This run uses the IHP SG13G2 PDK with a modified .lib file. The gates' delay, capacitance and power values were changed, so the results differ from those of the original IHP SG13G2. The other PDK files (.lef, .gds, wire RC) are unchanged.

$ cat src/rtl/final_schematic_pkg.sv
// Shared constants and types for the parking-meter tariff block.
package final_schematic_pkg;

   localparam int unsigned D_W     = 4;
   localparam int unsigned FEE_W   = 5;
   localparam int unsigned EXC_W   = 6;
   localparam int unsigned ID_W    = 45;
   localparam int unsigned PROD_W  = 8;

   localparam int unsigned UNIT_30M = 1;
   localparam int unsigned UNIT_1H  = 2;
   localparam int unsigned UNIT_2H  = 4;

   localparam int unsigned FEE_MAX = 31;

   // Encoding matches {ClientB, ClientA}; NONE and BOTH are invalid selections.
   typedef enum logic [1:0] {
      CLIENT_NONE = 2'b00,
      CLIENT_A    = 2'b01,
      CLIENT_B    = 2'b10,
      CLIENT_BOTH = 2'b11
   } client_e;

   typedef struct packed {
      logic             valid;
      logic [FEE_W-1:0] fee;
   } fee_res_t;

   function automatic logic [PROD_W-1:0] saturate_fee(input logic [PROD_W-1:0] prod);
      if (prod > PROD_W'(FEE_MAX)) return PROD_W'(FEE_MAX);
      return prod;
   endfunction

endpackage

$ cat src/rtl/final_schematic_if.sv
// Front-panel inputs and display outputs of the tariff block.
interface final_schematic_if;
   import final_schematic_pkg::*;

   logic              ClientA;
   logic              ClientB;
   logic              Button30Min;
   logic              Button1Hour;
   logic              Button2Hours;
   logic [ID_W-1:0]   StudentNumbers;
   logic [D_W-1:0]    D;
   logic [FEE_W-1:0]  ValueToPay;
   logic              P_;
   logic [EXC_W-1:0]  Excess5;

   modport master (
      output ClientA, ClientB, Button30Min, Button1Hour, Button2Hours,
      input  StudentNumbers, D, ValueToPay, P_, Excess5
   );

   modport slave (
      input  ClientA, ClientB, Button30Min, Button1Hour, Button2Hours,
      output StudentNumbers, D, ValueToPay, P_, Excess5
   );
endinterface

$ cat src/rtl/final_schematic_fee_calc.sv
// Combinational fee: client select and duration to validity and saturated fee.
module fee_calc
   import final_schematic_pkg::*;
#(
   parameter int unsigned RATE_A = 3,
   parameter int unsigned RATE_B = 4
) (
   input  client_e        client,
   input  logic [D_W-1:0] d,
   output fee_res_t       res_c
);

   logic [PROD_W-1:0] rate;
   logic [PROD_W-1:0] prod;

   // Simultaneous selects are invalid rather than prioritised.
   always_comb begin
      rate        = '0;
      res_c.valid = 1'b0;
      unique case (client)
         CLIENT_A: begin
            rate        = PROD_W'(RATE_A);
            res_c.valid = 1'b1;
         end
         CLIENT_B: begin
            rate        = PROD_W'(RATE_B);
            res_c.valid = 1'b1;
         end
         default: begin
            rate        = '0;
            res_c.valid = 1'b0;
         end
      endcase
   end

   always_comb begin
      prod      = PROD_W'(d) * rate;
      res_c.fee = FEE_W'(saturate_fee(prod));
   end

endmodule

$ cat src/rtl/final_schematic.sv
// Parking-meter tariff top: duration decode, fee lookup and registered display outputs.
module final_schematic
   import final_schematic_pkg::*;
#(
   parameter logic [ID_W-1:0] STUDENT_NUMBERS = 45'h0,
   parameter int unsigned     RATE_A          = 3,
   parameter int unsigned     RATE_B          = 4,
   parameter int unsigned     EXCESS_OFFSET   = 5
) (
   input  logic              clk,
   input  logic              rst_n,
   final_schematic_if.slave  bus
);

   client_e          client;
   logic [D_W-1:0]   d_c;
   fee_res_t         res_c;
   logic             pay_due_c;
   logic [EXC_W-1:0] excess_c;

   // Buttons are additive half-hour units.
   always_comb begin
      d_c = '0;
      if (bus.Button30Min)  d_c = d_c + D_W'(UNIT_30M);
      if (bus.Button1Hour)  d_c = d_c + D_W'(UNIT_1H);
      if (bus.Button2Hours) d_c = d_c + D_W'(UNIT_2H);
   end

   assign client = client_e'({bus.ClientB, bus.ClientA});

   fee_calc #(
      .RATE_A (RATE_A),
      .RATE_B (RATE_B)
   ) u_fee_calc (
      .client (client),
      .d      (d_c),
      .res_c  (res_c)
   );

   assign pay_due_c = res_c.valid && (d_c != '0);
   assign excess_c  = EXC_W'(res_c.fee) + EXC_W'(EXCESS_OFFSET);

   always_ff @(posedge clk or negedge rst_n) begin
      if (!rst_n) begin
         bus.D          <= '0;
         bus.ValueToPay <= '0;
         bus.P_         <= 1'b1;
         bus.Excess5    <= EXC_W'(EXCESS_OFFSET);
      end else begin
         bus.D          <= d_c;
         bus.ValueToPay <= res_c.fee;
         bus.P_         <= ~pay_due_c;
         bus.Excess5    <= excess_c;
      end
   end

   // ID word is a wired constant, independent of reset.
   assign bus.StudentNumbers = STUDENT_NUMBERS;

endmodule

$ cat src/flat_wrapper.sv
// flat-port wrapper written by rule: the top's interface ports become plain ports
module final_schematic_flat import final_schematic_pkg::*;
#(
   parameter logic [ID_W-1:0] STUDENT_NUMBERS = 45'h0,
   parameter int unsigned     RATE_A          = 3,
   parameter int unsigned     RATE_B          = 4,
   parameter int unsigned     EXCESS_OFFSET   = 5
)
  (clk, rst_n, bus_ClientA, bus_ClientB, bus_Button30Min, bus_Button1Hour, bus_Button2Hours, bus_StudentNumbers, bus_D, bus_ValueToPay, bus_P_, bus_Excess5);
  final_schematic_if bus_i ();
  input  logic clk;
  input  logic rst_n;
  input wire logic [$bits(bus_i.ClientA)-1:0] bus_ClientA;
  input wire logic [$bits(bus_i.ClientB)-1:0] bus_ClientB;
  input wire logic [$bits(bus_i.Button30Min)-1:0] bus_Button30Min;
  input wire logic [$bits(bus_i.Button1Hour)-1:0] bus_Button1Hour;
  input wire logic [$bits(bus_i.Button2Hours)-1:0] bus_Button2Hours;
  output wire logic [$bits(bus_i.StudentNumbers)-1:0] bus_StudentNumbers;
  output wire logic [$bits(bus_i.D)-1:0] bus_D;
  output wire logic [$bits(bus_i.ValueToPay)-1:0] bus_ValueToPay;
  output wire logic [$bits(bus_i.P_)-1:0] bus_P_;
  output wire logic [$bits(bus_i.Excess5)-1:0] bus_Excess5;
  assign bus_i.ClientA = bus_ClientA;
  assign bus_i.ClientB = bus_ClientB;
  assign bus_i.Button30Min = bus_Button30Min;
  assign bus_i.Button1Hour = bus_Button1Hour;
  assign bus_i.Button2Hours = bus_Button2Hours;
  assign bus_StudentNumbers = bus_i.StudentNumbers;
  assign bus_D = bus_i.D;
  assign bus_ValueToPay = bus_i.ValueToPay;
  assign bus_P_ = bus_i.P_;
  assign bus_Excess5 = bus_i.Excess5;
  final_schematic #(.STUDENT_NUMBERS(STUDENT_NUMBERS), .RATE_A(RATE_A), .RATE_B(RATE_B), .EXCESS_OFFSET(EXCESS_OFFSET)) u_core (.clk(clk), .rst_n(rst_n), .bus(bus_i));
endmodule
$ cat config.mk
export PLATFORM = ihp-sg13g2
export DESIGN_NAME = final_schematic_flat
export DESIGN_NICKNAME = d
export VERILOG_FILES = /design/src/rtl/final_schematic_pkg.sv /design/src/rtl/final_schematic_if.sv /design/src/rtl/final_schematic_fee_calc.sv /design/src/rtl/final_schematic.sv /design/src/flat_wrapper.sv
export SDC_FILE = /design/constraint.sdc
export NUM_CORES = 1
export LEC_CHECK = 0
export BUFFER_PORTS_ARGS = -buffer_cell sg13g2_buf_2
export CORE_MARGIN = 25
export CORE_UTILIZATION = 37
export DETAILED_ROUTE_END_ITERATION = 16
export HOLD_SLACK_MARGIN = 0.03
export LIB_FILES = /design/modified/sg13g2_stdcell_typ_1p20V_25C.lib
export PLACE_DENSITY = 0.82
export SLEW_MARGIN = 20
export SYNTH_ARGS = -nofsm -noshare
export SYNTH_HDL_FRONTEND = slang
export SYNTH_HIERARCHICAL = 1
export SYNTH_SLANG_ARGS = --single-unit
$ cat constraint.sdc
create_clock -name clk -period 1 [get_ports clk]
set_input_delay 0.1 -clock clk [delete_from_list [all_inputs] [get_ports clk]]
set_output_delay 0.1 -clock clk [all_outputs]
set_load 0.01 [all_outputs]
$ cat ihp-sg13g2_excerpts/config.mk
# Excerpt of ihp-sg13g2/config.mk
# The design's config.mk overrides what is set with ?=.
export DONT_USE_CELLS += \
sg13g2_lgcp_1 \
sg13g2_sighold \
sg13g2_slgcp_1 \
sg13g2_dfrbp_2
export CORE_MARGIN ?= 17.5
export PLACE_DENSITY ?= 0.65
export MIN_ROUTING_LAYER    ?= Metal2
export MAX_ROUTING_LAYER    ?= Metal5
$ cat ihp-sg13g2_excerpts/tech.lef
# Excerpt of ihp-sg13g2/lef/sg13g2_tech.lef
LAYER Metal2
  TYPE ROUTING ;
  DIRECTION VERTICAL ;
  PITCH 0.48 ;
  WIDTH 0.20 ;
END Metal2
LAYER Metal3
  TYPE ROUTING ;
  DIRECTION HORIZONTAL ;
  PITCH 0.42 ;
  WIDTH 0.20 ;
END Metal3
LAYER Metal4
  TYPE ROUTING ;
  DIRECTION VERTICAL ;
  PITCH 0.48 ;
  WIDTH 0.20 ;
END Metal4
LAYER Metal5
  TYPE ROUTING ;
  DIRECTION HORIZONTAL ;
  PITCH 0.42 ;
  WIDTH 0.20 ;
END Metal5
# Excerpt of ihp-sg13g2/lef/sg13g2_stdcell.lef
SITE CoreSite
  CLASS CORE ;
  SIZE 0.48 BY 3.78 ;
END CoreSite
$ cat ihp-sg13g2_excerpts/setRC.tcl
# Excerpt of ihp-sg13g2/setRC.tcl
# kohm/um and pF/um, for estimates until the routed wires are extracted.
set_layer_rc -layer Metal2 -resistance 2.53519E-03 -capacitance 1.69121E-04
set_layer_rc -layer Metal3 -resistance 1.54329E-03 -capacitance 1.82832E-04
set_layer_rc -layer Metal4 -resistance 6.31424E-04 -capacitance 1.66454E-04
set_layer_rc -layer Metal5 -resistance 6.84051E-04 -capacitance 8.57431E-05
set_wire_rc -signal -resistance 2.07259E-03 -capacitance 1.73072E-04
set_wire_rc -clock -resistance 2.48603E-03 -capacitance 1.44812E-04
$ cat ihp-sg13g2_excerpts/modified/cells.lib
/* modified .lib (not the original values) */
/* Excerpt of the modified library that the flow read. Cells: for some kinds of gate, the type with
   the most total area after synthesis of run 1. It also covers part of the worst setup path after
   layout of run 1. Some of that path's arcs have their delay table, with only the index points near
   the path's slews and loads. Where several tables fit an arc's edges, the slowest sets its delay;
   tables that set no delay on this path are left out. The other tables are samples, cut to their
   first index points. Other cells, attributes and tables are omitted. */
/* /design/modified/sg13g2_stdcell_typ_1p20V_25C.lib (modified) */
library (sg13g2_stdcell_typ_1p20V_25C) {
  delay_model : table_lookup;
  capacitive_load_unit (1,pf);
  leakage_power_unit : "1pW";
  time_unit : "1ns";
  voltage_unit : "1V";
  nom_voltage : 1.2;
  power_lut_template (POWER_7x7ds1) {
    variable_1 : input_transition_time;
    variable_2 : total_output_net_capacitance;
  }
  lu_table_template (TIMING_DELAY_7x7ds1) {
    variable_1 : input_net_transition;
    variable_2 : total_output_net_capacitance;
  }
  power_lut_template (passive_POWER_7x1ds1) {
    variable_1 : input_transition_time;
  }
  cell (sg13g2_a21oi_1) {
    area : 9.072;
    cell_leakage_power : 98.4502;
    pin (Y) {
      direction : "output";
      function : "!((A1*A2)+B1)";
    }
    pin (A1) {
      direction : "input";
      capacitance : 0.00343587;
      rise_capacitance : 0.00340395;
      fall_capacitance : 0.00346779;
    }
    pin (A2) {
      direction : "input";
      capacitance : 0.00347642;
      rise_capacitance : 0.00352923;
      fall_capacitance : 0.0034236;
    }
    pin (B1) {
      direction : "input";
      capacitance : 0.00328125;
      rise_capacitance : 0.00336163;
      fall_capacitance : 0.00320088;
    }
  }
  cell (sg13g2_a221oi_1) {
    area : 14.5152;
    pin (Y) {
      direction : "output";
      function : "!((A1*A2)+(B1*B2)+C1)";
      timing () {
        related_pin : "B2";
        timing_sense : negative_unate;
        timing_type : combinational;
        when : "(A1 * !A2 * B1 * !C1)";
        cell_rise (TIMING_DELAY_7x7ds1) {
          index_1 ("0.0186, 0.0966");
          index_2 ("0.001, 0.0234");
          values ( \
            "0.122363, 0.349866", \
            "0.155344, 0.384853" \
          );
        }
      }
    }
    pin (A1) {
      direction : "input";
      capacitance : 0.00338187;
      rise_capacitance : 0.00335302;
      fall_capacitance : 0.00341071;
    }
    pin (A2) {
      direction : "input";
      capacitance : 0.00342282;
      rise_capacitance : 0.00347787;
      fall_capacitance : 0.00336778;
    }
    pin (B1) {
      direction : "input";
      capacitance : 0.00333396;
      rise_capacitance : 0.00332448;
      fall_capacitance : 0.00334345;
    }
    pin (B2) {
      direction : "input";
      capacitance : 0.00344347;
      rise_capacitance : 0.00351718;
      fall_capacitance : 0.00336977;
    }
    pin (C1) {
      direction : "input";
      capacitance : 0.00325573;
      rise_capacitance : 0.00334404;
      fall_capacitance : 0.00316741;
    }
  }
  cell (sg13g2_and3_1) {
    area : 12.7008;
    cell_leakage_power : 90.9304;
    pin (X) {
      direction : "output";
      function : "(A*B*C)";
      timing () {
        related_pin : "A";
        timing_sense : positive_unate;
        timing_type : combinational;
        cell_rise (TIMING_DELAY_7x7ds1) {
          index_1 ("0.0186, 0.0966, 0.174");
          index_2 ("0.001, 0.0234, 0.039");
          values ( \
            "0.127659, 0.235021, 0.297449", \
            "0.172814, 0.280902, 0.343738", \
            "0.205686, 0.315953, 0.37882" \
          );
        }
      }
    }
    pin (A) {
      direction : "input";
      capacitance : 0.00240893;
      rise_capacitance : 0.00240217;
      fall_capacitance : 0.00241569;
    }
    pin (B) {
      direction : "input";
      capacitance : 0.00238869;
      rise_capacitance : 0.0024287;
      fall_capacitance : 0.00234868;
    }
    pin (C) {
      direction : "input";
      capacitance : 0.00239636;
      rise_capacitance : 0.00244778;
      fall_capacitance : 0.00234493;
    }
  }
  cell (sg13g2_buf_1) {
    area : 7.2576;
    cell_leakage_power : 105.904;
    pin (X) {
      direction : "output";
      function : "A";
      timing () {
        related_pin : "A";
        timing_sense : positive_unate;
        timing_type : combinational;
        cell_fall (TIMING_DELAY_7x7ds1) {
          index_1 ("0.0186, 0.0966, 0.174, 0.3294");
          index_2 ("0.001, 0.0234");
          values ( \
            "0.0753586, 0.154284", \
            "0.122238, 0.203254", \
            "0.150752, 0.233754", \
            "0.189797, 0.278262" \
          );
        }
      }
      internal_power () {
        related_pin : "A";
        rise_power (POWER_7x7ds1) {
          index_1 ("0.0186, 0.0966");
          index_2 ("0.001, 0.0234");
          values ( \
            "0.00782876, 0.00839046", \
            "0.00745698, 0.00791738" \
          );
        }
      }
    }
    pin (A) {
      direction : "input";
      capacitance : 0.00199178;
      rise_capacitance : 0.0020176;
      fall_capacitance : 0.00196596;
    }
  }
  cell (sg13g2_dfrbpq_1) {
    area : 48.9888;
    cell_leakage_power : 245.048;
    pin (Q) {
      direction : "output";
      function : "IQ";
      timing () {
        related_pin : "CLK";
        timing_sense : non_unate;
        timing_type : rising_edge;
        cell_rise (TIMING_DELAY_7x7ds1) {
          index_1 ("0.0186, 0.0966");
          index_2 ("0.001, 0.0234");
          values ( \
            "0.17038, 0.241496", \
            "0.211332, 0.283075" \
          );
        }
      }
    }
    pin (CLK) {
      direction : "input";
      capacitance : 0.00285277;
      rise_capacitance : 0.00305843;
      fall_capacitance : 0.00261283;
      internal_power () {
        rise_power (passive_POWER_7x1ds1) {
          index_1 ("0.0186, 0.0966");
          values ( \
            "0.0121515, 0.0117266" \
          );
        }
      }
    }
    pin (D) {
      direction : "input";
      capacitance : 0.00146221;
      rise_capacitance : 0.00145182;
      fall_capacitance : 0.00147261;
    }
    pin (RESET_B) {
      direction : "input";
      capacitance : 0.00523926;
      rise_capacitance : 0.00524949;
      fall_capacitance : 0.00523073;
    }
    ff (IQ,IQN) {
      clear : "RESET_B'";
      clocked_on : "CLK";
      next_state : "D";
    }
  }
  cell (sg13g2_inv_1) {
    area : 5.4432;
    cell_leakage_power : 58.593;
    pin (Y) {
      direction : "output";
      function : "!(A)";
      timing () {
        related_pin : "A";
        timing_sense : negative_unate;
        timing_type : combinational;
        cell_rise (TIMING_DELAY_7x7ds1) {
          index_1 ("0.0186, 0.0966");
          index_2 ("0.001, 0.0234");
          values ( \
            "0.0292019, 0.120554", \
            "0.0565634, 0.180878" \
          );
        }
      }
    }
    pin (A) {
      direction : "input";
      capacitance : 0.00283878;
      rise_capacitance : 0.00289001;
      fall_capacitance : 0.00278755;
    }
  }
  cell (sg13g2_nand2_1) {
    area : 7.2576;
    cell_leakage_power : 48.7474;
    pin (Y) {
      direction : "output";
      function : "!(A*B)";
    }
    pin (A) {
      direction : "input";
      capacitance : 0.0024819;
      rise_capacitance : 0.00251777;
      fall_capacitance : 0.00244603;
    }
    pin (B) {
      direction : "input";
      capacitance : 0.00256118;
      rise_capacitance : 0.00266259;
      fall_capacitance : 0.00245977;
    }
  }
  cell (sg13g2_nand2b_1) {
    area : 9.072;
    pin (Y) {
      direction : "output";
      function : "!(!A_N*B)";
      timing () {
        related_pin : "B";
        timing_sense : negative_unate;
        timing_type : combinational;
        cell_fall (TIMING_DELAY_7x7ds1) {
          index_1 ("0.0186, 0.0966");
          index_2 ("0.001, 0.0234");
          values ( \
            "0.0556474, 0.194784", \
            "0.0899186, 0.24691" \
          );
        }
      }
    }
    pin (A_N) {
      direction : "input";
      capacitance : 0.00192827;
      rise_capacitance : 0.00195401;
      fall_capacitance : 0.00190254;
    }
    pin (B) {
      direction : "input";
      capacitance : 0.00260182;
      rise_capacitance : 0.00270359;
      fall_capacitance : 0.00250005;
    }
  }
  cell (sg13g2_nor2b_1) {
    area : 9.072;
    cell_leakage_power : 108.114;
    pin (Y) {
      direction : "output";
      function : "!(A+!B_N)";
      timing () {
        related_pin : "A";
        timing_sense : negative_unate;
        timing_type : combinational;
        cell_rise (TIMING_DELAY_7x7ds1) {
          index_1 ("0.0186, 0.0966, 0.174");
          index_2 ("0.001, 0.0234");
          values ( \
            "0.0494508, 0.235323", \
            "0.0815557, 0.284704", \
            "0.0988628, 0.331523" \
          );
        }
      }
    }
    pin (A) {
      direction : "input";
      capacitance : 0.0026019;
      rise_capacitance : 0.00266767;
      fall_capacitance : 0.00253613;
    }
    pin (B_N) {
      direction : "input";
      capacitance : 0.00201668;
      rise_capacitance : 0.00204356;
      fall_capacitance : 0.00198981;
    }
  }
  cell (sg13g2_o21ai_1) {
    area : 9.072;
    cell_leakage_power : 108.91;
    pin (Y) {
      direction : "output";
      function : "!((A1+A2)*B1)";
      timing () {
        related_pin : "A1";
        timing_sense : negative_unate;
        timing_type : combinational;
        cell_fall (TIMING_DELAY_7x7ds1) {
          index_1 ("0.174, 0.3294, 0.6408");
          index_2 ("0.001, 0.0234, 0.039");
          values ( \
            "0.0853917, 0.195983, 0.26035", \
            "0.105896, 0.241822, 0.313453", \
            "0.130712, 0.312035, 0.398876" \
          );
        }
      }
      internal_power () {
        related_pin : "B1";
        rise_power (POWER_7x7ds1) {
          index_1 ("0.0186, 0.0966");
          index_2 ("0.001, 0.0234");
          values ( \
            "0.00274456, 0.00357685", \
            "0.00249601, 0.00319434" \
          );
        }
      }
    }
    pin (A1) {
      direction : "input";
      capacitance : 0.00259609;
      rise_capacitance : 0.00266742;
      fall_capacitance : 0.00252477;
    }
    pin (A2) {
      direction : "input";
      capacitance : 0.00257226;
      rise_capacitance : 0.00271621;
      fall_capacitance : 0.00242832;
    }
    pin (B1) {
      direction : "input";
      capacitance : 0.00247142;
      rise_capacitance : 0.00254071;
      fall_capacitance : 0.00240212;
    }
  }
  cell (sg13g2_or2_2) {
    area : 10.8864;
    cell_leakage_power : 127.77;
    pin (X) {
      direction : "output";
      function : "(A+B)";
      timing () {
        related_pin : "A";
        timing_sense : positive_unate;
        timing_type : combinational;
        cell_rise (TIMING_DELAY_7x7ds1) {
          index_1 ("0.0186, 0.0966, 0.174");
          index_2 ("0.001, 0.0468, 0.078");
          values ( \
            "0.0732351, 0.152006, 0.200025", \
            "0.118934, 0.19855, 0.246551", \
            "0.150152, 0.232125, 0.280047" \
          );
        }
      }
    }
    pin (A) {
      direction : "input";
      capacitance : 0.00235785;
      rise_capacitance : 0.0023466;
      fall_capacitance : 0.00236911;
    }
    pin (B) {
      direction : "input";
      capacitance : 0.00219228;
      rise_capacitance : 0.00224259;
      fall_capacitance : 0.00214197;
    }
  }
  cell (sg13g2_tielo) {
    area : 7.2576;
    cell_leakage_power : 43.386;
    pin (L_LO) {
      direction : "output";
      function : "0";
    }
  }
  cell (sg13g2_xnor2_1) {
    area : 14.5152;
    cell_leakage_power : 171.395;
    pin (Y) {
      direction : "output";
      function : "!(A^B)";
    }
    pin (A) {
      direction : "input";
      capacitance : 0.00646506;
      rise_capacitance : 0.00650323;
      fall_capacitance : 0.00642689;
    }
    pin (B) {
      direction : "input";
      capacitance : 0.00585156;
      rise_capacitance : 0.00587605;
      fall_capacitance : 0.00582706;
    }
  }
  cell (sg13g2_xor2_1) {
    area : 14.5152;
    pin (X) {
      direction : "output";
      function : "(A^B)";
      timing () {
        related_pin : "B";
        timing_sense : positive_unate;
        timing_type : combinational;
        when : "!A";
        cell_fall (TIMING_DELAY_7x7ds1) {
          index_1 ("0.0186, 0.0966, 0.174");
          index_2 ("0.001, 0.0234");
          values ( \
            "0.107683, 0.188695", \
            "0.149197, 0.23213", \
            "0.177466, 0.262486" \
          );
        }
      }
    }
    pin (A) {
      direction : "input";
      capacitance : 0.00660706;
      rise_capacitance : 0.0066857;
      fall_capacitance : 0.00652841;
    }
    pin (B) {
      direction : "input";
      capacitance : 0.00590595;
      rise_capacitance : 0.00599929;
      fall_capacitance : 0.00581262;
    }
  }
}
(results with the modified .lib)
Use of the excerpt's cells after synthesis of run 1:

Instances and area
* dfrbpq_1: number 15, area of all instances 734.8 um^2
* buf_1: number 46, area of all instances 333.8 um^2
* o21ai_1: number 7, area of all instances 63.5 um^2
* nand2_1: number 5, area of all instances 36.3 um^2
* nand2b_1: number 4, area of all instances 36.3 um^2
* nor2b_1: number 4, area of all instances 36.3 um^2
* xnor2_1: number 2, area of all instances 29.0 um^2
* xor2_1: number 2, area of all instances 29.0 um^2
* inv_1: number 5, area of all instances 27.2 um^2
* a21oi_1: number 2, area of all instances 18.1 um^2
* a221oi_1: number 1, area of all instances 14.5 um^2
* and3_1: number 1, area of all instances 12.7 um^2
* or2_2: number 1, area of all instances 10.9 um^2
* tielo: number 1, area of all instances 7.3 um^2
* other types (6): number 6, area of all instances 68.9 um^2
* total: number 102, area of all instances 1458.7 um^2

Slew, load and delay along the final worst setup path of run 1:

Loads are pin plus wire capacitance. Wire resistance can move a delay away from a plain table lookup.

* kind: input-to-reg
* input arrival: 0.1000 ns

Arc by arc
* buf_2: arc A -> X, edges rise -> rise, wire delay to the input 0.0000 ns, input transition 0.0001 ns, output load 0.0232 pF, arc delay 0.1157 ns, arrival at the output 0.2157 ns
* nand2b_1: arc B -> Y, edges rise -> fall, wire delay to the input 0.0004 ns, input transition 0.0804 ns, output load 0.0070 pF, arc delay 0.1236 ns, arrival at the output 0.3397 ns
* a221oi_1: arc B2 -> Y, edges fall -> rise, wire delay to the input 0.0000 ns, input transition 0.0848 ns, output load 0.0072 pF, arc delay 0.2135 ns, arrival at the output 0.5533 ns
* o21ai_1: arc A1 -> Y, edges rise -> fall, wire delay to the input 0.0001 ns, input transition 0.1779 ns, output load 0.0139 pF, arc delay 0.1499 ns, arrival at the output 0.7033 ns
* buf_1: arc A -> X, edges fall -> fall, wire delay to the input 0.0001 ns, input transition 0.1066 ns, output load 0.0033 pF, arc delay 0.1341 ns, arrival at the output 0.8375 ns
* buf_1: arc A -> X, edges fall -> fall, wire delay to the input 0.0000 ns, input transition 0.0335 ns, output load 0.0083 pF, arc delay 0.1100 ns, arrival at the output 0.9476 ns
* xor2_1: arc B -> X, edges fall -> fall, wire delay to the input 0.0000 ns, input transition 0.0498 ns, output load 0.0020 pF, arc delay 0.1280 ns, arrival at the output 1.0756 ns

* arrival time: 1.0756 ns
* data required time: 1.1360 ns
* path slack: 0.0604 ns

(results with the modified .lib)
==> results.ini, run 1 <==
[floorplan]
coreArea_um2=3740
die-area_um2=12700
fp-row-count=16
nWellTaps=0
floorplan.initialDensity_pct=39.0
design.portCount=68
die_width_um=113
dieHeight_um=113

[clock_network]
post_cts_resize_count=0
cts_tree=built
cts-root-buf=buf_2
cts_inserted_buffers=5
ctsHoldBuffers=0
ctsHtreeMaxLevel=2
reg_clk_slew_reported_paths_ns=0.07
clock_path_buffers=2
clock_sink_count=15

[worst_setup_path]
crit_path_end_kind=register
slowest_cp_cell=a221oi_1
critical_path.cell_chain=buf_2, nand2b_1, a221oi_1, o21ai_1, buf_1, buf_1, xor2_1
critical_path_class=in2reg
cpMostUsedCell=buf_1
cp_max_fo=6
critPathArrivalTime_ns=1.08
cp-start-kind=primary input
worstPathRequired_ns=1.14
peak_per_stage_delay_on_the_critical_path_ns=0.21

[route]
first_pass_iters=4
drt-vias-per-instance=3.76
vias_post_dr=583
remaining_drc_errors=0
drt_wl_total_mm=3.41
detail_route.iter0.violations=58
wl_per_cell_um=22.0
final_antenna_net_count=0

[sta]
slew_violations=0
min_period_over_period_pct=94.0
report.final.hold_viol_count=0
period_needed_ns=0.940
setup_viol=0
max-slew-margin-rel_pct=92.9
hold_ws_ns=0.0745
max_fanout_violation_count=0
max_slew.worst_pin.slew_ns=0.178
finalWorstSetupSlack_ns=0.0604
fmax_ghz=1.06
setup-tns-final_ns=0
rsz_0062_raised_after_global_routing=false

[finish]
ratio_of_cells_with_drive_above_1_in_the_final_layout_pct=20.0
nNetsFinal=163
final_cell_mix=tielo, buf_2, buf_1
most_frequent_standard_cell_in_the_layout_excluding_fill_and_tap_cells=tielo
final_cell_count_no_fill=155
insertedDiodeCount=0
areaGrowthSynthToFinish_pct=29.7
fillerInstances=223

[global_route]
grt_max_degree=9
grt_usage_pct=3.91
first_global_vias=663
wire_length_of_the_first_global_routing_pass_mm=4.98
antenna_violations_before_repair=0
sum_of_overflow_across_all_layers_after_global_routing=0

[placement]
detailedPlace.worstSlack_ns=-0.230
numPlacedInstances=148
place_congestion=0.583
port_buffers=21
hpwlAfterDp_mm=3.07

[pwr]
power.internal_uw=1190
pwr-share-seq_pct=66.1
pwr-share-clk_pct=17.9
part_of_the_power_in_combinational_logic_pct=16.0
power.density_nw_per_um2=761
worst_ir_drop_vdd_mv=1.25
power.leakage_uw=0.0921
power_switching_share_pct=17.4
power_switching_uw=250

[synth]
sequential_area_share_after_synthesis_pct=50.4
syn-mean-instance-area_um2=14.3
warnings_from_yosys=5
synth_cells=102
ys_seq_elements=15
post_synth_instance_area_um2=1460
synth_area_leaders=dfrbpq_1, buf_1, o21ai_1
synth_largest_type_area_fraction_pct=50.4
cell_variety_after_synth=20
post_synth_top_area_cell=dfrbpq_1

[job]
max_cap_viol_count=0

[worst_hold_path]
min_delay_path_class=in2reg
worstHoldPathCells=2

[status]
status=completed

[worst paths after layout]
check | startpoint | endpoint | slack [ns]
hold / removal | bus_Button2Hours | u_core/bus.D[2]$_DFF_PN0_ | 0.07
setup / recovery | bus_Button30Min | u_core/bus.Excess5[1]$_DFF_PN0_ | 0.06
min in group asynchronous | rst_n | u_core/bus.Excess5[1]$_DFF_PN0_ | 0.16
max in group asynchronous | rst_n | u_core/bus.Excess5[5]$_DFF_PN0_ | 0.54
[cells in the mapped netlist]
master	count
nand2_1	5
buf_1	46
inv_1	5
xnor2_1	2
a21oi_2	1
tielo	1
a22oi_1	1
nand2b_1	4
a21oi_1	2
nor2b_1	4
o21ai_1	7
or2_2	1
nand3b_1	1
nor3_1	1
and2_1	1
a221oi_1	1
and3_1	1
xor2_1	2
dfrbpq_1	15
nor2b_2	1
[through the flow]
stage	power [µW]	instance area [µm²]	util, %
after floorplan	1120	1840	-
after global placement	1180	1830	49.0
after detailed placement	1190	1830	49.0
after CTS	1440	1890	50.3
after global routing	1500	1890	50.5
final	1440	1890	50.5
[critical path, delay by kind of cell]
kind / cells / cell delay [ns]
compound gates: 2 / 0.36
xor+xnor: 1 / 0.13
buf+inv: 3 / 0.36
simple gates: 1 / 0.12
[logic make-up (layout without fill, tap and decap cells)]
group,count (synthesis),after routing,synth area share (%)
compound gates,12,12,8.33
other cells,1,54,0.498
xor+xnor,4,4,3.98
flops,15,15,50.4
buf+inv,51,51,24.8
simple gates,19,19,12.1
[metal layers]
| metal | track usage, % | wire (µm) | share of wire (%) | vias to the layer above |
|---|---|---|---|---|
| Metal2 | 8.80 | 1570 | 46 | 245 |
| Metal4 | 0 | 0 | 0 | 0 |
| Metal3 | 7.02 | 1850 | 54 | 0 |
| Metal1 | - | - | - | 338 |
| Metal5 | 0 | 0 | 0 | - |
[sequential cells by signal, summed over array words and instances, names as in the netlist]
register and cells:
u_core/bus.D 3, u_core/bus.P_ 1, u_core/bus.ValueToPay 5, u_core/bus.Excess5 6
[power by group through the flow]
stage	Combinational (µW)	Clock, µW	Sequential [µW]
global placement	216	0	966
finish	230	258	952
detailed placement	221	0	967
global route	261	285	953
floorplan	147	0	978
CTS	221	264	952
[layout make-up]
type,instances,area [µm²],area share (%)
clock buffers,5,45.4,2.40
inverters,5,27.2,1.44
flip-flops and latches,15,735,38.8
tie cells,54,392,20.7
repair buffers,40,332,17.5
multi-input cells,35,356,18.8
clock inverters,1,5.44,0.288
[timing repair]
item,in CTS,in global routing
setup buffers,0,2
hold endpoints to repair,0,0
setup endpoints to repair,0,1
No activity file was read; power rests on OpenSTA's default activity.
==> run 2: changes to the inputs <==
--- a/config.mk
+++ b/config.mk
@@ -11,7 +11,7 @@
 export DETAILED_ROUTE_END_ITERATION = 16
 export HOLD_SLACK_MARGIN = 0.03
 export LIB_FILES = /design/modified/sg13g2_stdcell_typ_1p20V_25C.lib
-export PLACE_DENSITY = 0.82
+export PLACE_DENSITY = 0.83
 export SLEW_MARGIN = 20
 export SYNTH_ARGS = -nofsm -noshare
 export SYNTH_HDL_FRONTEND = slang
(results with the modified .lib)
==> results.ini, run 2 (synthesis results as in run 1) <==
[clock_network]
cts-root-buf=buf_2
cts_tree=built
clock_path_buffers=2
clock_sink_count=15
reg_clk_slew_reported_paths_ns=0.07
ctsHtreeMaxLevel=2
cts_inserted_buffers=5

[placement]
port_buffers=21
place_congestion=0.584
detailedPlace.worstSlack_ns=-0.203
placed_area_um2=1830
hpwlAfterDp_mm=3.09

[sta]
max_fanout_violation_count=0
max_slew.worst_pin.slew_ns=0.185
finalWorstSetupSlack_ns=0.0149
fmax_ghz=1.02
setup_viol=0
max-slew-margin-rel_pct=92.6
report.final.hold_viol_count=0
period_needed_ns=0.985
min_period_over_period_pct=98.5
slew_violations=0

[global_route]
grt_max_degree=9
sum_of_overflow_across_all_layers_after_global_routing=0
wire_length_of_the_first_global_routing_pass_mm=5.03
first_global_vias=703
antenna_violations_before_repair=0
grt_usage_pct=4.00

[worst_hold_path]
min_delay_path_class=in2reg

[finish]
fillerInstances=234
largest_reg_flops=6
areaGrowthSynthToFinish_pct=29.9
nNetsFinal=163
reg.largest.list=u_core/bus.Excess5: 6 flops, u_core/bus.ValueToPay: 5 flops, u_core/bus.D: 3 flops
postLayoutCellArea_um2=1890
most_frequent_standard_cell_in_the_layout_excluding_fill_and_tap_cells=tielo
insertedDiodeCount=0
ratio_of_cells_with_drive_above_1_in_the_final_layout_pct=20.6
final_cell_mix=tielo, buf_2, buf_1
largest-register=u_core/bus.Excess5

[worst_setup_path]
critical_path_class=in2reg
worstPathRequired_ns=1.12
crit_path_end_kind=register
cp-start-kind=primary input
cp_max_fo=6
critPathArrivalTime_ns=1.10

[route]
first_pass_iters=4
detail_route.iter0.violations=88
wl_per_cell_um=22.6
drt_wl_total_mm=3.50
final_antenna_net_count=0
vias_post_dr=598
drt-vias-per-instance=3.86
remaining_drc_errors=0

[floorplan]
dieHeight_um=113
nWellTaps=0
die_width_um=113
design.portCount=68
fp-row-count=16
floorplan.initialDensity_pct=39.0
die-area_um2=12700
coreArea_um2=3740

[status]
status=completed

[pwr]
worst_ir_drop_vdd_mv=3.15
post-layout-total-power_uw=1440
power.density_nw_per_um2=762
power.leakage_uw=0.0904

[job]
max_cap_viol_count=0

==> run 2: changes by cell type in the layout (fill, tap and decap cells not counted) <==
cell	delta
buf_2	+1
buf_1	-1
==> run 2: worst max-delay path, cell delays in order <==
cell	delay [ns]
buf_2	0.11
nand2b_1	0.15
buf_1	0.15
a21oi_1	0.11
o21ai_1	0.12
a21oi_2	0.10
buf_2	0.14
xnor2_1	0.11
==> run 2: area by class of cell <==
class	count	area, µm²	area share [%]
inverters	5	27.2	1.44
flip-flops and latches	15	735	38.8
clock inverters	1	5.44	0.287
repair buffers	40	334	17.6
multi-input cells	35	356	18.8
clock buffers	5	45.4	2.39
tie cells	54	392	20.7
==> run 2: timing repair <==
item,CTS,global route
setup buffers,0,2
gates resized for setup,0,1
hold buffers,0,0
endpoints found under the setup margin,0,1
==> run 2: final timing paths <==
check	from	endpoint	slack, ns	depth (start not counted)
setup / recovery	bus_Button30Min	u_core/bus.Excess5[3]$_DFF_PN0_	0.01	8
hold / removal	bus_Button30Min	u_core/bus.D[0]$_DFF_PN0_	0.11	2
max in group asynchronous	rst_n	u_core/bus.ValueToPay[3]$_DFF_PN0_	0.56	2
min in group asynchronous	rst_n	u_core/bus.Excess5[0]$_DFF_PN1_	0.15	1
==> run 2: stage by stage <==
stage               TNS (ns)  utilization [%]  hold slack [ns]  cells
floorplan                  0                -            0.135    155
global placement      -0.505             48.8            0.374    147
detailed placement    -0.681             48.8            0.378    147
CTS                        0             50.1            0.101    153
global route         -0.0975             50.6           0.0880    155
finish                     0             50.6            0.107    155
==> run 2: power by group <==
group | switching (µW) | internal [µW]
sequential | 6.60 | 945
combinational | 124 | 109
clock | 121 | 138
total | 251 | 1190
==> run 2: routing by layer <==
metal | routed length [µm] | vias up | global-route usage (%)
Metal1 | - | 338 | -
Metal2 | 1550 | 250 | 8.50
Metal3 | 1910 | 10 | 7.56
Metal4 | 34 | 0 | 0
Metal5 | 0 | - | 0
